This design was run with modified .lib files in place of the original ASAP7 PDK's. Gate delays, capacitances and power were changed (see the excerpt below), so these are not the results of the original ASAP7. The PDK's .lef, .gds and wire RC files are unchanged.

--- src/rtl/handshake_rr_arbiter_if.sv ---
// Bus between the round-robin arbiter, its requesters and the source side of a handshake synchronizer.
// The master modport is the arbiter's view; slave is the requester/synchronizer environment.
interface handshake_rr_arbiter_if #(
  parameter int unsigned NUM_REQ    = 4,
  parameter int unsigned DATA_WIDTH = 8
);
  localparam int unsigned GRANT_W = (NUM_REQ > 1) ? $clog2(NUM_REQ) : 1;

  logic [NUM_REQ-1:0]            req;
  logic [NUM_REQ*DATA_WIDTH-1:0] req_data;
  logic [NUM_REQ-1:0]            ack;
  logic                          hs_valid;
  logic [DATA_WIDTH-1:0]         hs_data;
  logic                          hs_busy;
  logic [GRANT_W-1:0]            grant_id;
  logic                          active;
  logic                          err;

  modport master (
    input  req, req_data, hs_busy,
    output ack, hs_valid, hs_data, grant_id, active, err
  );

  modport slave (
    output req, req_data, hs_busy,
    input  ack, hs_valid, hs_data, grant_id, active, err
  );
endinterface

--- src/rtl/handshake_rr_arbiter.sv ---
// Round-robin arbiter feeding one handshake synchronizer: one transfer in flight at a time,
// waits out the synchronizer busy window, and flags a transfer that is never acknowledged.
module handshake_rr_arbiter #(
  parameter int unsigned NUM_REQ      = 4,
  parameter int unsigned DATA_WIDTH   = 8,
  parameter int unsigned BUSY_TIMEOUT = 16
) (
  input logic                     clk,
  input logic                     rst,
  handshake_rr_arbiter_if.master  bus
);
  localparam int unsigned GRANT_W = (NUM_REQ > 1) ? $clog2(NUM_REQ) : 1;
  localparam int unsigned CNT_W   = $clog2(BUSY_TIMEOUT + 1);

  typedef enum logic [1:0] {IDLE, ISSUE, WAIT_BUSY, WAIT_IDLE} state_t;

  state_t                state, state_nxt;
  logic [CNT_W-1:0]      cnt, cnt_nxt;
  logic [GRANT_W-1:0]    ptr, ptr_nxt, win;
  logic                  win_ok;
  logic [DATA_WIDTH-1:0] slot [NUM_REQ];

  logic [NUM_REQ-1:0]    ack_q, ack_nxt;
  logic                  valid_q, valid_nxt;
  logic [DATA_WIDTH-1:0] data_q, data_nxt;
  logic [GRANT_W-1:0]    grant_q, grant_nxt;
  logic                  active_q, active_nxt;
  logic                  err_q, err_nxt;

  always_comb begin
    for (int unsigned i = 0; i < NUM_REQ; i++) begin
      slot[i] = bus.req_data[i*DATA_WIDTH +: DATA_WIDTH];
    end
  end

  // First requester at or above ptr, wrapping around
  always_comb begin
    int unsigned idx;
    idx    = 0;
    win    = '0;
    win_ok = 1'b0;
    for (int unsigned i = 0; i < NUM_REQ; i++) begin
      idx = 32'(ptr) + i;
      if (idx >= NUM_REQ) idx = idx - NUM_REQ;
      if (!win_ok && bus.req[GRANT_W'(idx)]) begin
        win    = GRANT_W'(idx);
        win_ok = 1'b1;
      end
    end
  end

  always_ff @(posedge clk or posedge rst) begin
    if (rst) state <= IDLE;
    else     state <= state_nxt;
  end

  // The timeout exit is taken one cycle after cnt reaches BUSY_TIMEOUT-1,
  // so err lands BUSY_TIMEOUT+2 cycles after the issue pulse.
  always_comb begin
    state_nxt = state;
    cnt_nxt   = cnt;
    case (state)
      IDLE:      if (win_ok && !bus.hs_busy) state_nxt = ISSUE;
      ISSUE: begin
        state_nxt = WAIT_BUSY;
        cnt_nxt   = '0;
      end
      WAIT_BUSY: begin
        if (bus.hs_busy)                            state_nxt = WAIT_IDLE;
        else if (cnt == CNT_W'(BUSY_TIMEOUT))       state_nxt = IDLE;
        else                                        cnt_nxt   = cnt + CNT_W'(1);
      end
      WAIT_IDLE: if (!bus.hs_busy) state_nxt = IDLE;
      default:   state_nxt = IDLE;
    endcase
  end

  always_comb begin
    ack_nxt    = '0;
    valid_nxt  = 1'b0;
    err_nxt    = 1'b0;
    data_nxt   = data_q;
    grant_nxt  = grant_q;
    ptr_nxt    = ptr;
    active_nxt = (state_nxt != IDLE);
    if (state == IDLE && state_nxt == ISSUE) begin
      ack_nxt[win] = 1'b1;
      valid_nxt    = 1'b1;
      data_nxt     = slot[win];
      grant_nxt    = win;
      ptr_nxt      = (32'(win) == NUM_REQ - 1) ? '0 : win + GRANT_W'(1);
    end
    if (state == WAIT_BUSY && state_nxt == IDLE) err_nxt = 1'b1;
  end

  always_ff @(posedge clk or posedge rst) begin
    if (rst) begin
      cnt      <= '0;
      ptr      <= '0;
      ack_q    <= '0;
      valid_q  <= 1'b0;
      data_q   <= '0;
      grant_q  <= '0;
      active_q <= 1'b0;
      err_q    <= 1'b0;
    end else begin
      cnt      <= cnt_nxt;
      ptr      <= ptr_nxt;
      ack_q    <= ack_nxt;
      valid_q  <= valid_nxt;
      data_q   <= data_nxt;
      grant_q  <= grant_nxt;
      active_q <= active_nxt;
      err_q    <= err_nxt;
    end
  end

  assign bus.ack      = ack_q;
  assign bus.hs_valid = valid_q;
  assign bus.hs_data  = data_q;
  assign bus.grant_id = grant_q;
  assign bus.active   = active_q;
  assign bus.err      = err_q;
endmodule

--- src/flat_wrapper.sv ---
// flat-port wrapper written by rule: the top's interface ports become plain ports
module handshake_rr_arbiter_flat 
#(
  parameter int unsigned NUM_REQ      = 4,
  parameter int unsigned DATA_WIDTH   = 8,
  parameter int unsigned BUSY_TIMEOUT = 16
)
  (clk, rst, bus_req, bus_req_data, bus_hs_busy, bus_ack, bus_hs_valid, bus_hs_data, bus_grant_id, bus_active, bus_err);
  handshake_rr_arbiter_if #(.NUM_REQ(NUM_REQ), .DATA_WIDTH(DATA_WIDTH)) bus_i ();
  input logic clk;
  input logic rst;
  input wire logic [$bits(bus_i.req)-1:0] bus_req;
  input wire logic [$bits(bus_i.req_data)-1:0] bus_req_data;
  input wire logic [$bits(bus_i.hs_busy)-1:0] bus_hs_busy;
  output wire logic [$bits(bus_i.ack)-1:0] bus_ack;
  output wire logic [$bits(bus_i.hs_valid)-1:0] bus_hs_valid;
  output wire logic [$bits(bus_i.hs_data)-1:0] bus_hs_data;
  output wire logic [$bits(bus_i.grant_id)-1:0] bus_grant_id;
  output wire logic [$bits(bus_i.active)-1:0] bus_active;
  output wire logic [$bits(bus_i.err)-1:0] bus_err;
  assign bus_i.req = bus_req;
  assign bus_i.req_data = bus_req_data;
  assign bus_i.hs_busy = bus_hs_busy;
  assign bus_ack = bus_i.ack;
  assign bus_hs_valid = bus_i.hs_valid;
  assign bus_hs_data = bus_i.hs_data;
  assign bus_grant_id = bus_i.grant_id;
  assign bus_active = bus_i.active;
  assign bus_err = bus_i.err;
  handshake_rr_arbiter #(.NUM_REQ(NUM_REQ), .DATA_WIDTH(DATA_WIDTH), .BUSY_TIMEOUT(BUSY_TIMEOUT)) u_core (.clk(clk), .rst(rst), .bus(bus_i));
endmodule
--- config.mk ---
export PLATFORM = asap7
export DESIGN_NAME = handshake_rr_arbiter_flat
export DESIGN_NICKNAME = d
export VERILOG_FILES = /design/src/rtl/handshake_rr_arbiter_if.sv /design/src/rtl/handshake_rr_arbiter.sv /design/src/flat_wrapper.sv
export SDC_FILE = /design/constraint.sdc
export NUM_CORES = 1
export LEC_CHECK = 0
export ABC_AREA = 0
export CORE_MARGIN = 1.5
export CORE_UTILIZATION = 60
export CORNER = WC
export DETAILED_ROUTE_END_ITERATION = 10
export DONT_BUFFER_PORTS = 1
export PLACE_DENSITY = 0.78
export SLEW_MARGIN = 20
export SYNTH_ARGS = -nofsm -noshare
export SYNTH_HDL_FRONTEND = slang
export SYNTH_SLANG_ARGS = --single-unit
export WC_NLDM_LIB_FILES = /design/modified/asap7sc7p5t_AO_RVT_SS_nldm_211120.lib /design/modified/asap7sc7p5t_INVBUF_RVT_SS_nldm_220122.lib /design/modified/asap7sc7p5t_OA_RVT_SS_nldm_211120.lib /design/modified/asap7sc7p5t_SIMPLE_RVT_SS_nldm_211120.lib /design/modified/asap7sc7p5t_SEQ_RVT_SS_nldm_220123.lib
--- constraint.sdc ---
# times in ps, capacitances in fF
create_clock -name clk -period 1045 [get_ports clk]
set_input_delay 156.75 -clock clk [delete_from_list [all_inputs] [get_ports clk]]
set_output_delay 156.75 -clock clk [all_outputs]
set_load 5 [all_outputs]
--- asap7_excerpts/config.mk ---
# From asap7/config.mk (excerpt)
# The design's config.mk overrides what is set with ?=.
export DONT_USE_CELLS          = *x1p*_ASAP7* *xp*_ASAP7*
export DONT_USE_CELLS          += SDF* ICG*
export MIN_ROUTING_LAYER       ?= M2
export MIN_CLK_ROUTING_LAYER   ?= M4
export MAX_ROUTING_LAYER       ?= M7
--- asap7_excerpts/tech.lef ---
# From asap7/lef/asap7_tech_1x_201209.lef (excerpt)
LAYER M2
  TYPE ROUTING ;
  DIRECTION HORIZONTAL ;
  WIDTH 0.018 ;
  PITCH 0.045 0.036 ;
END M2
LAYER M3
  TYPE ROUTING ;
  DIRECTION VERTICAL ;
  PITCH 0.036 ;
  WIDTH 0.018 ;
END M3
LAYER M4
  TYPE ROUTING ;
  DIRECTION HORIZONTAL ;
  PITCH 0.048 ;
  WIDTH 0.024 ;
END M4
LAYER M5
  TYPE ROUTING ;
  DIRECTION VERTICAL ;
  PITCH 0.048 ;
  WIDTH 0.024 ;
END M5
LAYER M6
  TYPE ROUTING ;
  DIRECTION HORIZONTAL ;
  PITCH 0.064 ;
  WIDTH 0.032 ;
END M6
LAYER M7
  TYPE ROUTING ;
  DIRECTION VERTICAL ;
  PITCH 0.064 ;
  WIDTH 0.032 ;
  TYPE ROUTING ;
  DIRECTION VERTICAL ;
END M7
# From asap7/lef/asap7sc7p5t_28_R_1x_220121a.lef (excerpt)
SITE asap7sc7p5t
  CLASS CORE ;
  SIZE 0.054 BY 0.270 ;
END asap7sc7p5t
--- asap7_excerpts/setRC.tcl ---
# From asap7/setRC.tcl (excerpt)
# Resistance in kohm and capacitance in fF, per um of wire. Final timing uses extracted values instead.
set_layer_rc -layer M2 -resistance 4.62311E-02 -capacitance 1.84542E-01
set_layer_rc -layer M3 -resistance 3.63251E-02 -capacitance 1.53955E-01
set_layer_rc -layer M4 -resistance 2.03083E-02 -capacitance 1.89434E-01
set_layer_rc -layer M5 -resistance 1.93005E-02 -capacitance 1.71593E-01
set_layer_rc -layer M6 -resistance 1.18619E-02 -capacitance 1.76146E-01
set_layer_rc -layer M7 -resistance 1.25311E-02 -capacitance 1.47030E-01
set_wire_rc -signal -resistance 3.23151E-02 -capacitance 1.73323E-01
set_wire_rc -clock -resistance 5.13971E-02 -capacitance 1.44549E-01
--- asap7_excerpts/modified/cells.lib ---
/* modified .lib (not the original values) */
/* An excerpt, not the whole library; the values are the modified ones that the flow read. Cells:
   for some kinds of gate, the type with the most instances after synthesis (run 1). It also covers
   part of the worst setup path after synthesis (run 1). Delay tables are given for some arcs of
   that path, cut to the rows and columns near its slews and loads. Of an arc's conditions, only
   those that set its delay on the path are kept. The other tables are samples, cut to their first
   index points. All files have the units and conditions of the first. Everything else is left out.
   */
/* /design/modified/asap7sc7p5t_AO_RVT_SS_nldm_211120.lib (modified) */
library (asap7sc7p5t_AO_RVT_SS_nldm_211120) {
  delay_model : table_lookup;
  capacitive_load_unit (1,ff);
  leakage_power_unit : "1pW";
  time_unit : "1ps";
  voltage_unit : "1V";
  nom_voltage : 0.63;
  lu_table_template (delay_template_7x7_x1) {
    variable_1 : input_net_transition;
    variable_2 : total_output_net_capacitance;
  }
  cell (AO221x1_ASAP7_75t_R) {
    area : 0.1458;
    leakage_power () {
      value : 2049.5;
    }
    pin (Y) {
      direction : output;
      function : "(A1 * A2) + (B1 * B2) + (C)";
      max_capacitance : 46.08;
      timing () {
        related_pin : "A1";
        timing_sense : positive_unate;
        timing_type : combinational;
        cell_rise (delay_template_7x7_x1) {
          index_1 ("5, 10, 20");
          index_2 ("0.72, 1.44");
          values ( \
            "36.0206, 41.67", \
            "37.4292, 43.0911", \
            "40.5081, 46.1624" \
          );
        }
      }
    }
    pin (A1) {
      direction : input;
      capacitance : 0.515843;
    }
    pin (A2) {
      direction : input;
      capacitance : 0.477508;
    }
    pin (B1) {
      direction : input;
      capacitance : 0.570714;
    }
    pin (B2) {
      direction : input;
      capacitance : 0.532252;
    }
    pin (C) {
      direction : input;
      capacitance : 0.528516;
    }
  }
}
/* /design/modified/asap7sc7p5t_INVBUF_RVT_SS_nldm_220122.lib (modified) */
library (asap7sc7p5t_INVBUF_RVT_SS_nldm_211120) {
  lu_table_template (delay_template_7x7_x1) {
    variable_1 : input_net_transition;
    variable_2 : total_output_net_capacitance;
  }
  power_lut_template (power_template_7x7_x1) {
    variable_1 : input_transition_time;
    variable_2 : total_output_net_capacitance;
  }
  cell (BUFx2_ASAP7_75t_R) {
    area : 0.0729;
    leakage_power () {
      value : 2074.49;
    }
    pin (Y) {
      direction : output;
      function : "A";
      max_capacitance : 92.16;
    }
    pin (A) {
      direction : input;
      capacitance : 0.663515;
    }
  }
  cell (BUFx6f_ASAP7_75t_R) {
    area : 0.1458;
    pin (Y) {
      direction : output;
      function : "A";
      max_capacitance : 184.32;
      timing () {
        related_pin : "A";
        timing_sense : positive_unate;
        timing_type : combinational;
        cell_rise (delay_template_7x7_x1) {
          index_1 ("40, 80");
          index_2 ("2.88, 5.76, 11.52, 23.04");
          values ( \
            "24.1827, 26.9446, 31.9467, 41.3403", \
            "31.0528, 33.9586, 39.0317, 48.4622" \
          );
        }
      }
    }
    pin (A) {
      direction : input;
      capacitance : 1.4662;
    }
  }
  cell (INVx1_ASAP7_75t_R) {
    area : 0.04374;
    leakage_power () {
      value : 1223.38;
    }
    pin (Y) {
      direction : output;
      function : "!A";
      max_capacitance : 46.08;
      timing () {
        related_pin : "A";
        timing_sense : negative_unate;
        timing_type : combinational;
        cell_rise (delay_template_7x7_x1) {
          index_1 ("5, 10");
          index_2 ("0.72, 1.44");
          values ( \
            "13.4136, 19.7415", \
            "15.8024, 22.1739" \
          );
        }
      }
      internal_power () {
        related_pin : "A";
        rise_power (power_template_7x7_x1) {
          index_1 ("5, 10");
          index_2 ("0.72, 1.44, 2.88");
          values ( \
            "0.0498568, 0.0506264, 0.0511736", \
            "0.0484316, 0.0495286, 0.0501736" \
          );
        }
      }
    }
    pin (A) {
      direction : input;
      capacitance : 0.677156;
    }
  }
}
/* /design/modified/asap7sc7p5t_OA_RVT_SS_nldm_211120.lib (modified) */
library (asap7sc7p5t_OA_RVT_SS_nldm_211120) {
  lu_table_template (delay_template_7x7_x1) {
    variable_1 : input_net_transition;
    variable_2 : total_output_net_capacitance;
  }
  cell (OA211x2_ASAP7_75t_R) {
    area : 0.11664;
    pin (Y) {
      direction : output;
      function : "(A1 * B * C) + (A2 * B * C)";
      max_capacitance : 92.16;
      timing () {
        related_pin : "C";
        timing_sense : positive_unate;
        timing_type : combinational;
        when : "(A1 * A2 * B)";
        cell_fall (delay_template_7x7_x1) {
          index_1 ("20, 40");
          index_2 ("1.44, 2.88");
          values ( \
            "77.73, 85.8468", \
            "87.3054, 95.3767" \
          );
        }
      }
    }
    pin (A1) {
      direction : input;
      capacitance : 0.579223;
    }
    pin (A2) {
      direction : input;
      capacitance : 0.616196;
    }
    pin (B) {
      direction : input;
      capacitance : 0.467126;
    }
    pin (C) {
      direction : input;
      capacitance : 0.4802;
    }
  }
  cell (OA22x2_ASAP7_75t_R) {
    area : 0.1458;
    leakage_power () {
      value : 3859.35;
    }
    pin (Y) {
      direction : output;
      function : "(A1 * B1) + (A1 * B2) + (A2 * B1) + (A2 * B2)";
      max_capacitance : 92.16;
    }
    pin (A1) {
      direction : input;
      capacitance : 0.647052;
    }
    pin (A2) {
      direction : input;
      capacitance : 0.695884;
    }
    pin (B1) {
      direction : input;
      capacitance : 0.58976;
    }
    pin (B2) {
      direction : input;
      capacitance : 0.657075;
    }
  }
  cell (OAI22x1_ASAP7_75t_R) {
    area : 0.1458;
    pin (Y) {
      direction : output;
      function : "(!A1 * !A2) + (!B1 * !B2)";
      max_capacitance : 46.08;
      timing () {
        related_pin : "B1";
        timing_sense : negative_unate;
        timing_type : combinational;
        when : "(A1 * A2 * !B2)";
        cell_rise (delay_template_7x7_x1) {
          index_1 ("20, 40, 80");
          index_2 ("0.72, 1.44");
          values ( \
            "27.6296, 33.5999", \
            "33.3579, 39.9915", \
            "41.4637, 49.4743" \
          );
        }
      }
    }
    pin (A1) {
      direction : input;
      capacitance : 1.26256;
    }
    pin (A2) {
      direction : input;
      capacitance : 1.43973;
    }
    pin (B1) {
      direction : input;
      capacitance : 1.15222;
    }
    pin (B2) {
      direction : input;
      capacitance : 1.32924;
    }
  }
}
/* /design/modified/asap7sc7p5t_SIMPLE_RVT_SS_nldm_211120.lib (modified) */
library (asap7sc7p5t_SIMPLE_RVT_SS_nldm_211120) {
  lu_table_template (delay_template_7x7_x1) {
    variable_1 : input_net_transition;
    variable_2 : total_output_net_capacitance;
  }
  power_lut_template (power_template_7x7_x1) {
    variable_1 : input_transition_time;
    variable_2 : total_output_net_capacitance;
  }
  cell (AND2x2_ASAP7_75t_R) {
    area : 0.08748;
    leakage_power () {
      value : 4245.9;
    }
    pin (Y) {
      direction : output;
      function : "(A * B)";
      max_capacitance : 92.16;
      timing () {
        related_pin : "A";
        timing_sense : positive_unate;
        timing_type : combinational;
        cell_rise (delay_template_7x7_x1) {
          index_1 ("5, 10");
          index_2 ("1.44, 2.88, 5.76");
          values ( \
            "27.1983, 32.6519, 42.2573", \
            "28.5689, 34.0198, 43.6319" \
          );
        }
      }
    }
    pin (A) {
      direction : input;
      capacitance : 0.447496;
    }
    pin (B) {
      direction : input;
      capacitance : 0.490388;
    }
  }
  cell (NAND2x1_ASAP7_75t_R) {
    area : 0.08748;
    leakage_power () {
      value : 2468.16;
    }
    pin (Y) {
      direction : output;
      function : "(!A) + (!B)";
      max_capacitance : 46.08;
      timing () {
        related_pin : "B";
        timing_sense : negative_unate;
        timing_type : combinational;
        cell_fall (delay_template_7x7_x1) {
          index_1 ("10, 20, 40, 80");
          index_2 ("0.72, 1.44");
          values ( \
            "13.049, 16.9772", \
            "16.6558, 21.1319", \
            "21.4991, 27.6457", \
            "27.5204, 35.9521" \
          );
        }
      }
      internal_power () {
        related_pin : "B";
        rise_power (power_template_7x7_x1) {
          index_1 ("5, 10, 20");
          index_2 ("0.72, 1.44");
          values ( \
            "0.128512, 0.132532", \
            "0.123234, 0.128267", \
            "0.119136, 0.121851" \
          );
        }
      }
    }
    pin (A) {
      direction : input;
      capacitance : 0.943397;
    }
    pin (B) {
      direction : input;
      capacitance : 0.942933;
    }
  }
  cell (NAND3x2_ASAP7_75t_R) {
    area : 0.2916;
    pin (Y) {
      direction : output;
      function : "(!A) + (!B) + (!C)";
      max_capacitance : 92.16;
      timing () {
        related_pin : "B";
        timing_sense : negative_unate;
        timing_type : combinational;
        cell_rise (delay_template_7x7_x1) {
          index_1 ("10, 20, 40");
          index_2 ("5.76, 11.52, 23.04");
          values ( \
            "41.8555, 64.8097, 110.201", \
            "46.0538, 68.86, 114.33", \
            "54.6559, 77.8937, 123.115" \
          );
        }
      }
    }
    pin (A) {
      direction : input;
      capacitance : 2.51658;
    }
    pin (B) {
      direction : input;
      capacitance : 2.45746;
    }
    pin (C) {
      direction : input;
      capacitance : 2.2504;
    }
  }
  cell (NOR2x1_ASAP7_75t_R) {
    area : 0.08748;
    leakage_power () {
      value : 1636.56;
    }
    pin (Y) {
      direction : output;
      function : "(!A * !B)";
      max_capacitance : 46.08;
      timing () {
        related_pin : "A";
        timing_sense : negative_unate;
        timing_type : combinational;
        cell_rise (delay_template_7x7_x1) {
          index_1 ("5, 10");
          index_2 ("0.72, 1.44");
          values ( \
            "14.0841, 18.7807", \
            "15.7326, 20.464" \
          );
        }
      }
    }
    pin (A) {
      direction : input;
      capacitance : 1.08124;
    }
    pin (B) {
      direction : input;
      capacitance : 1.099;
    }
  }
  cell (OR2x2_ASAP7_75t_R) {
    area : 0.08748;
    leakage_power () {
      value : 2924.78;
    }
    pin (Y) {
      direction : output;
      function : "(A) + (B)";
      max_capacitance : 92.16;
    }
    pin (A) {
      direction : input;
      capacitance : 0.525068;
    }
    pin (B) {
      direction : input;
      capacitance : 0.540371;
    }
  }
  cell (OR4x1_ASAP7_75t_R) {
    area : 0.10206;
    pin (Y) {
      direction : output;
      function : "(A) + (B) + (C) + (D)";
      max_capacitance : 46.08;
      timing () {
        related_pin : "D";
        timing_sense : positive_unate;
        timing_type : combinational;
        cell_fall (delay_template_7x7_x1) {
          index_1 ("5, 10");
          index_2 ("0.72, 1.44, 2.88");
          values ( \
            "49.4874, 54.9651, 63.7812", \
            "50.3818, 55.8712, 64.6567" \
          );
        }
      }
    }
    pin (A) {
      direction : input;
      capacitance : 0.614927;
    }
    pin (B) {
      direction : input;
      capacitance : 0.565967;
    }
    pin (C) {
      direction : input;
      capacitance : 0.561497;
    }
    pin (D) {
      direction : input;
      capacitance : 0.58269;
    }
  }
  cell (TIEHIx1_ASAP7_75t_R) {
    area : 0.04374;
    leakage_power () {
      value : 1.87334;
    }
    pin (H) {
      direction : output;
      function : "1";
    }
  }
  cell (XOR2x2_ASAP7_75t_R) {
    area : 0.16038;
    leakage_power () {
      value : 5957.67;
    }
    pin (Y) {
      direction : output;
      function : "(A * !B) + (!A * B)";
      max_capacitance : 92.16;
      timing () {
        related_pin : "A";
        timing_sense : positive_unate;
        timing_type : combinational;
        when : "!B";
        cell_rise (delay_template_7x7_x1) {
          index_1 ("5, 10");
          index_2 ("1.44, 2.88");
          values ( \
            "32.7206, 38.7684", \
            "34.1634, 40.1983" \
          );
        }
      }
    }
    pin (A) {
      direction : input;
      capacitance : 0.999761;
    }
    pin (B) {
      direction : input;
      capacitance : 1.06336;
    }
  }
}
/* /design/modified/asap7sc7p5t_SEQ_RVT_SS_nldm_220123.lib (modified) */
library (asap7sc7p5t_SEQ_RVT_SS_nldm_220123) {
  lu_table_template (delay_template_7x7) {
    variable_1 : input_net_transition;
    variable_2 : total_output_net_capacitance;
  }
  power_lut_template (passive_power_template_7x1) {
    variable_1 : input_transition_time;
  }
  cell (DFFASRHQNx1_ASAP7_75t_R) {
    area : 0.37908;
    leakage_power () {
      value : 6046.63;
    }
    pin (QN) {
      direction : output;
      function : "IQN";
      max_capacitance : 46.08;
      timing () {
        related_pin : "CLK";
        timing_sense : non_unate;
        timing_type : rising_edge;
        cell_rise (delay_template_7x7) {
          index_1 ("5, 10, 20");
          index_2 ("0.72, 1.44");
          values ( \
            "67.87, 75.1877", \
            "69.5278, 76.8587", \
            "72.8743, 80.2122" \
          );
        }
      }
    }
    pin (CLK) {
      direction : input;
      capacitance : 0.507759;
      internal_power () {
        when : "(!D * !RESETN * !SETN * !QN)";
        rise_power (passive_power_template_7x1) {
          index_1 ("5, 10, 20");
          values ( \
            "0.110379, 0.109562, 0.108267" \
          );
        }
      }
    }
    pin (D) {
      direction : input;
      capacitance : 0.617539;
    }
    pin (RESETN) {
      direction : input;
      capacitance : 0.823709;
    }
    pin (SETN) {
      direction : input;
      capacitance : 1.2009;
    }
    ff (IQN,IQNN) {
      clear : "!SETN";
      clocked_on : "CLK";
      next_state : "!D";
      preset : "!RESETN";
    }
  }
}
# results with the modified .lib
### Use of the excerpt's cells after synthesis (run 1)

Instances and area:

| library cell | count | total area (um2) |
|---|---|---|
| INVx1 | 54 | 2.362 |
| DFFASRHQNx1 | 26 | 9.856 |
| NAND2x1 | 20 | 1.750 |
| AND2x2 | 13 | 1.137 |
| AO221x1 | 11 | 1.604 |
| BUFx2 | 9 | 0.656 |
| OA22x2 | 8 | 1.166 |
| OAI22x1 | 8 | 1.166 |
| OA211x2 | 8 | 0.933 |
| NOR2x1 | 4 | 0.350 |
| OR2x2 | 4 | 0.350 |
| OR4x1 | 3 | 0.306 |
| XOR2x2 | 2 | 0.321 |
| NAND3x2 | 1 | 0.292 |
| BUFx6f | 1 | 0.146 |
| TIEHIx1 | 1 | 0.044 |
| other types (18) | 32 | 3.587 |
| total | 205 | 26.025 |

### Slew, load and delay along the worst setup path after synthesis (run 1)

Ideal clock, no wire load.

| start of the path | value |
|---|---|
| path type | input -> register |
| arrival at the input port | 156.8 ps |

Arcs:

| library cell | arc | edges | input transition (ps) | fanout | load capacitance (fF) | arc delay (ps) | output arrival (ps) |
|---|---|---|---|---|---|---|---|
| OR4x1 | D->Y | fall->fall | 0.0 | 1 | 2.37 | 59.8 | 216.5 |
| NAND3x2 | B->Y | fall->rise | 34.2 | 6 | 6.19 | 53.9 | 270.4 |
| BUFx6f | A->Y | rise->rise | 78.1 | 10 | 9.24 | 36.7 | 307.1 |
| NAND2x1 | B->Y | rise->fall | 22.1 | 2 | 0.96 | 18.7 | 325.8 |
| OA211x2 | C->Y | fall->fall | 34.7 | 1 | 1.15 | 83.1 | 408.9 |
| OAI22x1 | B1->Y | fall->rise | 29.7 | 1 | 0.62 | 29.5 | 438.4 |

| at the end point | value |
|---|---|
| data arrival time | 438.4 ps |
| required time | 1007.7 ps |
| path slack | 569.3 ps |

# results with the modified .lib
==> impl_metrics.env, run 1 <==
export IMPL_ir_worst_vdd_mv=1.26
export IMPL_ys_warn_count=1
export IMPL_route_detailed_vias_per_inst=6.97
export IMPL_grt_pass1_vias=1713
export IMPL_dp_hpwl_um=430
export IMPL_syn_area_per_cell_um2=0.127
export IMPL_area_delta_synth_final_pct=8.52
export IMPL_setup_viol=0
export IMPL_syn_area_um2=26.0
export IMPL_synth_ff_type="DFFASRHQNx1"
export IMPL_seq_area_um2=9.86
export IMPL_r2r_end="u_core.bus.hs_data[1]"
export IMPL_min_period_ps=561
export IMPL_overflow=0
export IMPL_finalCritPeriodShare=0.536
export IMPL_hold_buffers=0
export IMPL_cts_buffers_inserted=3
export IMPL_track_usage=0.0710
export IMPL_postCtsSetupRepairBufs=0
export IMPL_cts_resized_gates=0
export IMPL_worstPathCellList="INVx1, AO221x1, AOI22x1, BUFx2, OA211x2, OAI22x1"
export IMPL_finalNetCount=266
export IMPL_r2r_start="u_core.ptr[1]"
export IMPL_die_y_um=9.59
export IMPL_crit_buf_inv=2
export IMPL_routedWlPerCell_um=1.97
export IMPL_num_rows=23
export IMPL_gp_congestion=0.514
export IMPL_crit_arrival_ps=589
export IMPL_drc=0
export IMPL_totalWireLength_um=535
export IMPL_async_flop_share=1.00
export IMPL_cpPeakStageDelay_ps=112
export IMPL_core_region_area_um2=40.6
export IMPL_cp_required_ps=1073
export IMPL_grt_pass1_wl_um=828
export IMPL_endpoint_kind="register"
export IMPL_layout_cells_non_filler=272
export IMPL_grt_max_degree=21
export IMPL_io_buffers=0
export IMPL_dr_pass1_iters=4
export IMPL_reg2reg_depth=6
export IMPL_cpMaxStageDelayCell="AO221x1"
export IMPL_worstPathMaxFanout=20
export IMPL_fp_dieW_um=9.59
export IMPL_n_fill_cell=224
export IMPL_slew_limit_headroom=0.459
export IMPL_clkTransAtPathRegs_ps=57
export IMPL_ys_seq_area_frac=0.379
export IMPL_ant_nets=0
export IMPL_maxCapViolations=0
export IMPL_initial_core_util=0.641
export IMPL_hp_class="primary input to asynchronous set/reset pin"
export IMPL_dieArea_um2=91.9
export IMPL_placed_cells=268
export IMPL_route_vias_total=1895
export IMPL_final_max_slew_violation_count=0
export IMPL_cts_num_sinks=26
export IMPL_clock_tree_htree_level_count=1
export IMPL_rrSetupSlack_ps=512
export IMPL_hold_viol_final=0
export IMPL_start_kind="primary input"
export IMPL_cts_tree="built"
export IMPL_path_delay_family="compound AO/OA/AOI/OAI gates"
export IMPL_multiInputGateArea_um2=12.8
export IMPL_syn_inst=205
export IMPL_fmax_mhz=1780
export IMPL_crit_type="primary input to register"
export IMPL_fin_skew_ps=6.43
export IMPL_finalSetupTns_ps=0
export IMPL_static_leakage_power_nw=374
export IMPL_drive_gt1_frac=0.230
export IMPL_ios=56
export IMPL_clk_latency_ps=58
export IMPL_rsz0062_at_grt="false"
export IMPL_root_buffer="BUFx2"
export IMPL_status="complete, no violations"
export IMPL_power_density_mw_per_mm2=3370
export IMPL_drt_iter0_drc=50
export IMPL_yosysUniqueCellTypes=34
export IMPL_worst_pin_slew_ps=173
export IMPL_cts_path_max_buffers=2
export IMPL_antenna_cells=0
export IMPL_ys_seq_elements=26
==> layer usage <==
layer / global-route usage / share of wire / up-vias / wire [um]
M5: 0.0376 / 0.099 / 0 / 53
M4: 0.0240 / 0.16 / 30 / 84
M2: 0.171 / 0.33 / 997 / 177
M6: 0 / 0 / 0 / 0
M7: 0 / 0 / - / 0
M3: 0.120 / 0.41 / 176 / 220
M1: - / - / 692 / -
==> area by class of cell <==
cell class	count	share of cell area
Clock inverter	1	0.00258
Tap cell	46	0.0475
Timing Repair Buffer	3	0.0129
Clock buffer	3	0.00774
Inverter	55	0.0862
Sequential cell	26	0.349
Multi-Input combinational cell	112	0.454
Tie cell	26	0.0403
==> kinds of logic after synthesis <==
kind of cell | count (synthesis) | share of synthesized area
buffers and inverters | 66 | 0.127
XOR/XNOR | 2 | 0.0123
flip-flops | 26 | 0.379
other | 1 | 0.00168
AND/OR/NAND/NOR | 58 | 0.211
AO/OA/AOI/OAI | 52 | 0.269
==> cells in the mapped netlist, types with 4 or more instances <==
cell / instances / share of area
INVx1: 54 / 0.091
DFFASRHQNx1: 26 / 0.38
NAND2x1: 20 / 0.067
AND2x2: 13 / 0.044
AO221x1: 11 / 0.062
BUFx2: 9 / 0.025
OA211x2: 8 / 0.036
OA22x2: 8 / 0.045
OAI22x1: 8 / 0.045
AND3x1: 5 / 0.017
AO21x1: 5 / 0.017
NOR2x1: 4 / 0.013
OR2x2: 4 / 0.013
==> placed cells by master, fill, tap and decap left out, types with 2 or more instances in the layout <==
master	instances
NOR2x1	4
TIEHIx1	26
DFFASRHQNx1	26
INVx1	53
AO221x1	11
OA21x2	3
OA22x2	8
OR4x1	3
OR3x1	3
XOR2x2	2
OR2x2	4
BUFx2	4
AND2x2	13
INVx2	2
OA211x2	8
AO21x1	5
BUFx6f	2
AOI21x1	3
AND3x1	5
OAI22x1	8
NAND2x1	20
==> worst reg2reg max path, stage by stage (launching register included) <==
cell and delay, ps:
DFFASRHQNx1 127, INVx1 54, AO221x1 84, AOI22x1 48
BUFx2 64, OA211x2 96, OAI22x1 32
==> registers in the layout (all words and copies together) (netlist names) <==
signal               cells
u_core.ptr               2
u_core.bus.hs_data       8
u_core.bus.hs_valid      1
u_core.bus.grant_id      2
u_core.state             2
u_core.bus.err           1
u_core.bus.active        1
u_core.cnt               5
u_core.bus.ack           4
==> metrics by stage <==
step | hold slack, ps | utilization | total power, mW | setup WS, ps | instance area (um2)
floorplan | 102 | - | 0.0813 | 569 | 27.1
global placement | 107 | 0.682 | 0.0843 | 445 | 27.7
detailed placement | 107 | 0.689 | 0.0859 | 426 | 27.9
CTS | 89.2 | 0.696 | 0.0957 | 494 | 28.2
global route | 86.5 | 0.696 | 0.0997 | 471 | 28.2
finish | 89.3 | 0.696 | 0.0951 | 484 | 28.2
==> worst max path at each step <==
stage | start | to | slack [ps] | cells past startpoint
floorplan | bus_req[3] | u_core.bus.hs_data[0] | 569 | 6
global placement | bus_req[3] | u_core.bus.hs_data[2] | 445 | 6
detailed placement | bus_req[3] | u_core.bus.hs_data[1] | 426 | 6
CTS | bus_req[3] | u_core.bus.hs_data[1] | 494 | 6
global route | bus_req[3] | u_core.bus.hs_data[1] | 471 | 6
finish | bus_req[3] | u_core.bus.hs_data[1] | 484 | 6
==> power breakdown <==
group	switching (mW)	internal (mW)
Sequential	0.00746	0.0160
Combinational	0.0427	0.0189
Clock	0.00794	0.00168
(Power assumes the default switching activity.)
==> run 2, diff against run 1 <==
--- a/config.mk
+++ b/config.mk
@@ -5,9 +5,9 @@
 export SDC_FILE = /design/constraint.sdc
 export NUM_CORES = 1
 export LEC_CHECK = 0
-export ABC_AREA = 0
+export ABC_AREA = 1
 export CORE_MARGIN = 1.5
-export CORE_UTILIZATION = 60
+export CORE_UTILIZATION = 57
 export CORNER = WC
 export DETAILED_ROUTE_END_ITERATION = 10
 export DONT_BUFFER_PORTS = 1
==> constraint.sdc (replaced) <==
# times in ps, capacitances in fF
create_clock -name clk -period 500 [get_ports clk]
set_input_delay 75 -clock clk [delete_from_list [all_inputs] [get_ports clk]]
set_output_delay 75 -clock clk [all_outputs]
set_load 5 [all_outputs]
# results with the modified .lib
==> run 2 against run 1 <==
Net effect:
- synthesized area is 24% higher
- power grew to 3.8 times the previous value
- setup slack worse by 480 ps
- flip-flop and latch count stayed put
- first-iteration DRC count is 56% lower
- core utilization is 1.7 points lower
- non-clock buffer count is 23 higher
- synthesized cell count is 29% higher
==> impl_metrics.env, run 2 <==
export IMPL_synth_fa_ha_area_frac=0
export IMPL_rsz0062_at_grt="true"
export IMPL_num_rows=27
export IMPL_drive_gt1_frac=0.265
export IMPL_slew_limit_headroom=0.581
export IMPL_setup_viol=0
export IMPL_dieArea_um2=111
export IMPL_min_path_cells=1
export IMPL_fp_dieW_um=10.5
export IMPL_grt_pass1_wl_um=948
export IMPL_cp_required_ps=534
export IMPL_core_region_area_um2=54.3
export IMPL_switching_share=0.649
export IMPL_netSwitchingPower_mw=0.236
export IMPL_cts_buffers_inserted=3
export IMPL_ir_worst_vdd_mv=3.06
export IMPL_grt_max_degree=22
export IMPL_gp_congestion=0.550
export IMPL_synth_top_area_frac=0.306
export IMPL_ys_seq_area_frac=0.306
export IMPL_hold_path_endpoint="u_core.state[0]"
export IMPL_finalCritPeriodShare=0.987
export IMPL_crit_type="register to register"
export IMPL_placed_area_um2=36.0
export IMPL_totalWireLength_um=574
export IMPL_finalNetCount=350
export IMPL_track_usage=0.0652
export IMPL_drt_iter0_drc=22
export IMPL_async_flop_share=1.00
export IMPL_pwr_share_seq=0.144
export IMPL_grt_pass1_vias=2052
export IMPL_clk_latency_ps=60
export IMPL_cts_path_max_buffers=2
export IMPL_power_density_mw_per_mm2=9880
export IMPL_hold_path_startpoint="bus_hs_busy"
export IMPL_clock_tree_htree_level_count=1
export IMPL_ys_seq_elements=26
export IMPL_io_buffers=0
export IMPL_fmax_mhz=2030
export IMPL_crit_arrival_ps=528
export IMPL_r2r_end="u_core.bus.hs_data[4]"
export IMPL_ys_warn_count=1
export IMPL_hp_class="primary input to register"
export IMPL_synth_largest_area_cell="DFFASRHQNx1"
export IMPL_hold_viol_final=0
export IMPL_start_kind="register"
export IMPL_dr_pass1_iters=2
export IMPL_p_clk_frac=0.056
export IMPL_drc=0
export IMPL_endpoint_kind="register"
export IMPL_worstPathMaxFanout=21
export IMPL_cts_num_sinks=26
export IMPL_initial_core_util=0.592
export IMPL_static_leakage_power_nw=516
export IMPL_r2r_start="u_core.ptr[0]"
export IMPL_rrSetupSlack_ps=6
export IMPL_antenna_cells=0
export IMPL_internal_power_mw=0.127
export IMPL_route_vias_total=2199
export IMPL_status="complete, no violations"
export IMPL_fin_skew_ps=8.52
export IMPL_ios=56
export IMPL_overflow=0
export IMPL_yosysUniqueCellTypes=31
export IMPL_placed_cells=354
export IMPL_syn_area_um2=32.2
export IMPL_dp_hpwl_um=499
export IMPL_synth_xor_area_frac=0.0104
export IMPL_area_delta_synth_final_pct=14.6
export IMPL_maxCapViolations=0
export IMPL_root_buffer="BUFx2"
export IMPL_mostFrequentLayoutCell="INVx1"
export IMPL_p_comb_frac=0.800
export IMPL_synth_most_common_cell="INVx1"
export IMPL_ant_nets=0
export IMPL_synth_ff_type="DFFASRHQNx1"
export IMPL_fin_area_um2=36.9
export IMPL_netlist_top_cells_count="63 x INVx1, 41 x AOI21x1, 26 x DFFASRHQNx1"
export IMPL_routedWlPerCell_um=1.58
export IMPL_layout_cells_non_filler=364
export IMPL_worst_pin_slew_ps=134
export IMPL_reg2reg_depth=12
export IMPL_synthSimpleGateAreaFrac=0.297
export IMPL_final_max_slew_violation_count=0
export IMPL_die_y_um=10.5
export IMPL_route_detailed_vias_per_inst=6.04
export IMPL_largest_register_ffs=8
export IMPL_syn_area_per_cell_um2=0.121
export IMPL_cts_tree="built"
export IMPL_syn_inst=265
export IMPL_synth_comb_area_leader="simple AND/OR/NAND/NOR gates"
export IMPL_synth_compound_area_frac=0.260
export IMPL_synth_area_top_cells="DFFASRHQNx1 31%, AOI21x1 15%, AOI211x1 8.7%"
export IMPL_clkTransAtPathRegs_ps=60
export IMPL_final_cell_mix="61 x INVx1, 41 x AOI21x1, 26 x DFFASRHQNx1, 26 x TIEHIx1, 24 x NOR2x1"
export IMPL_min_period_ps=494
## run 2: what timing repair did
item / 4_1_cts / 5_1_grt
pin swaps: 2 / 5
gates cloned: 0 / 0
hold buffers: 0 / 1
endpoints found under the setup margin: 11 / 12
endpoints found under the hold margin: 0 / 1
setup buffers: 3 / 2
gates resized for setup: 4 / 3
## run 2: per-layer routing
metal	vias up	GRT usage	wire, um
M1	886	-	-
M2	1166	0.152	219
M6	0	0	0
M4	30	0.0241	60
M7	-	0	0
M5	0	0.0336	40
M3	117	0.112	254
## run 2: power by group through the flow
stage	Sequential [mW]	Clock [mW]	Combinational (mW)
floorplan	0.0541	0	0.252
global placement	0.0545	0	0.283
detailed placement	0.0546	0	0.286
CTS	0.0525	0.0205	0.292
global route	0.0539	0.0220	0.307
finish	0.0525	0.0204	0.292
## run 2: metrics by stage
stage | power (mW) | setup TNS, ps | setup WS, ps | util | hold WS (ps)
after floorplan | 0.306 | -229 | -29.0 | - | 88.5
after global placement | 0.338 | -1.38 | -1.38 | 0.658 | 89.8
after detailed placement | 0.341 | -66.9 | -9.80 | 0.663 | 79.9
after CTS | 0.365 | 0 | 3.27 | 0.674 | 2.75
after global routing | 0.383 | -62.7 | -8.17 | 0.679 | 13.8
final | 0.364 | 0 | 6.49 | 0.679 | 15.6
## run 2: cell families after synthesis
kind of cell    Yosys count
simple gates             95
compound gates           65
buf+inv                  76
xor+xnor                  2
other cells               1
flops                    26
## run 2: final cells by class
| class | count | area, um2 |
|---|---|---|
| clock buffers | 3 | 0.219 |
| clock inverters | 1 | 0.0729 |
| fillers | 303 | 17.4 |
| inverters | 66 | 3.03 |
| multi-input cells | 162 | 18.3 |
| flip-flops and latches | 26 | 9.86 |
| well taps | 54 | 1.57 |
| tie cells | 26 | 1.14 |
| repair buffers | 26 | 2.65 |
## run 2: how the worst max path moves through the flow
stage	endpoint	cells after the start	slack [ps]	start
floorplan	u_core.bus.hs_data[3]	11	-29	u_core.ptr[0]
finish	u_core.bus.hs_data[4]	12	6	u_core.ptr[0]
CTS	u_core.bus.hs_data[4]	12	3	u_core.ptr[0]
detailed placement	u_core.ptr[1]	11	-10	u_core.ptr[0]
global route	u_core.bus.hs_data[2]	12	-8	u_core.ptr[0]
global placement	u_core.ptr[1]	11	-1	u_core.ptr[0]
## run 2: worst max-delay path, cell delays in order (launching register included)
cell and delay (ps):
DFFASRHQNx1 97, BUFx10 41, INVx5 25, NAND2x1 22, AOI21x1 40, OR2x2 41, AOI21x1 24, NAND2x2 35
BUFx6f 32, AND2x4 34, AOI21x1 14, OR2x2 35, NAND2x2 18
==> run 3, diff against run 2 <==
--- a/config.mk
+++ b/config.mk
@@ -7,7 +7,7 @@
 export LEC_CHECK = 0
 export ABC_AREA = 1
 export CORE_MARGIN = 1.5
-export CORE_UTILIZATION = 57
+export CORE_UTILIZATION = 60
 export CORNER = WC
 export DETAILED_ROUTE_END_ITERATION = 10
 export DONT_BUFFER_PORTS = 1
==> constraint.sdc (replaced) <==
# times in ps, capacitances in fF
create_clock -name clk -period 580 [get_ports clk]
set_input_delay 87 -clock clk [delete_from_list [all_inputs] [get_ports clk]]
set_output_delay 87 -clock clk [all_outputs]
set_load 5 [all_outputs]
# results with the modified .lib
==> run 3 against run 2 <==
Net effect:
- clock skew fell by 0.73 ps
- non-clock buffer count fell by 16
- final cell count fell by 4.9%
- combinational power fell by 20%
- wire length did not move
- design area fell by 4.9%
- core utilization rose by 0.65 points
- via count rose by 0.41%
- maximum frequency fell by 11%
- critical path type unchanged
- critical endpoint is now u_core.bus.hs_data[1]
==> impl_metrics.env, run 3 (synthesis results as in run 2) <==
export IMPL_ios=56
export IMPL_io_buffers=0
export IMPL_cts_buffers_inserted=3
export IMPL_cp_required_ps=614
export IMPL_finalNetCount=334
export IMPL_gp_congestion=0.522
export IMPL_min_period_ps=554
export IMPL_crit_top_cell="INVx1"
export IMPL_final_cell_mix="62 x INVx1, 41 x AOI21x1, 26 x DFFASRHQNx1, 26 x TIEHIx1, 24 x NOR2x1"
export IMPL_clk_latency_ps=60
export IMPL_drt_iter0_drc=46
export IMPL_drc=0
export IMPL_route_detailed_vias_per_inst=6.38
export IMPL_dr_pass1_iters=2
export IMPL_largest_register_ffs=8
export IMPL_worstPathCellList="INVx1, AOI211x1, INVx1, AOI21x1, INVx1, NOR2x1, AOI21x1, BUFx3, NAND2x1, NAND2x2"
export IMPL_worstPathMaxFanout=7
export IMPL_root_buffer="BUFx2"
export IMPL_fp_dieW_um=10.3
export IMPL_grt_pass1_vias=2042
export IMPL_hold_worst_slack_ps=13.1
export IMPL_die_y_um=10.3
export IMPL_dieArea_um2=107
export IMPL_core_region_area_um2=51.2
export IMPL_crit_arrival_ps=588
export IMPL_fin_skew_ps=7.79
export IMPL_track_usage=0.0670
export IMPL_cts_num_sinks=26
export IMPL_dp_hpwl_um=490
export IMPL_grt_max_degree=22
export IMPL_area_delta_synth_final_pct=9.02
export IMPL_fmax_mhz=1800
export IMPL_antenna_cells=0
export IMPL_power_density_mw_per_mm2=8510
export IMPL_rsz0062_at_grt="false"
export IMPL_endpoint_kind="register"
export IMPL_start_kind="register"
export IMPL_hold_viol_final=0
export IMPL_clock_tree_htree_level_count=1
export IMPL_mostFrequentLayoutCell="INVx1"
export IMPL_crit_type="register to register"
export IMPL_finalSetupTns_ps=0
export IMPL_maxCapViolations=0
export IMPL_overflow=0
export IMPL_ant_nets=0
export IMPL_clkTransAtPathRegs_ps=59
export IMPL_cpPeakStageDelay_ps=128
export IMPL_status="complete, no violations"
export IMPL_final_max_slew_violation_count=0
export IMPL_cts_path_max_buffers=2
export IMPL_drive_gt1_frac=0.214
export IMPL_num_rows=26
export IMPL_cts_tree="built"
export IMPL_slew_limit_headroom=0.585
export IMPL_static_leakage_power_nw=467
export IMPL_ir_worst_vdd_mv=2.61
export IMPL_totalWireLength_um=574
export IMPL_setup_viol=0
export IMPL_finalCritPeriodShare=0.956
export IMPL_grt_pass1_wl_um=962
export IMPL_worst_pin_slew_ps=133
export IMPL_cpMaxStageDelayCell="DFFASRHQNx1"
export IMPL_route_vias_total=2208
export IMPL_hp_class="primary input to asynchronous set/reset pin"
export IMPL_routedWlPerCell_um=1.66
export IMPL_initial_core_util=0.629
export IMPL_hold_buffers=0
-- run 3: layer usage --
| metal | wire length [um] | track usage | up-vias |
|---|---|---|---|
| M1 | - | - | 854 |
| M2 | 228 | 0.156 | 1199 |
| M3 | 261 | 0.122 | 123 |
| M4 | 48 | 0.0182 | 32 |
| M5 | 36 | 0.0312 | 0 |
| M6 | 0 | 0 | 0 |
| M7 | 0 | 0 | - |
-- run 3: path summary, 6_finish.rpt --
check	start	end	slack (ps)	depth (start not counted)
min reg2reg	u_core.cnt[3]	u_core.cnt[3]	110	2
max in group asynchronous	rst	u_core.bus.hs_data[3]	462	3
min in group clk	bus_hs_busy	u_core.state[0]	27	1
max	u_core.ptr[1]	u_core.bus.hs_data[1]	26	10
min	rst	u_core.bus.hs_valid	13	1
max reg2reg	u_core.ptr[1]	u_core.bus.hs_data[1]	26	10
-- run 3: layout make-up --
class / count / area, um2
tap: 52 / 1.52
sequential: 26 / 9.86
tie: 26 / 1.14
fill: 299 / 16.1
clock inverter: 1 / 0.0729
multi-input combinational: 162 / 18.3
clock buffer: 3 / 0.219
inverter: 66 / 2.99
timing repair buffer: 10 / 1.04
-- run 3: critical path, delay by kind of cell, from the launching register on --
kind	cells	cell delay, ps
DFF	1	128
buffers and inverters	4	192
AOI/OAI and AO/OA	3	107
and+or+nand+nor	3	98
-- run 3: metrics by stage --
step | total power [mW] | area (um2) | setup WS [ps] | std cells | util
5_1_grt | 0.314 | 35.1 | 1.51 | 346 | 0.685
3_3_place_gp | 0.279 | 34.5 | 18.3 | 340 | 0.674
4_1_cts | 0.299 | 35.0 | 2.08 | 346 | 0.685
3_5_place_dp | 0.281 | 34.7 | 10.9 | 342 | 0.679
6_report | 0.298 | 35.1 | 25.6 | 346 | 0.685
2_1_floorplan | 0.262 | 33.3 | 49.4 | 290 | -
-- run 3: power breakdown --
part	switching [mW]	internal, mW
logic	0.170	0.0641
registers	0.0146	0.0318
clock network	0.0145	0.00303
total	0.199	0.0989
-- run 3: timing repair --
| action | CTS | global route |
|---|---|---|
| gates resized for setup | 0 | 3 |
| endpoints found under the setup margin | 0 | 8 |
| setup buffers | 0 | 0 |
| endpoints found under the hold margin | 0 | 0 |
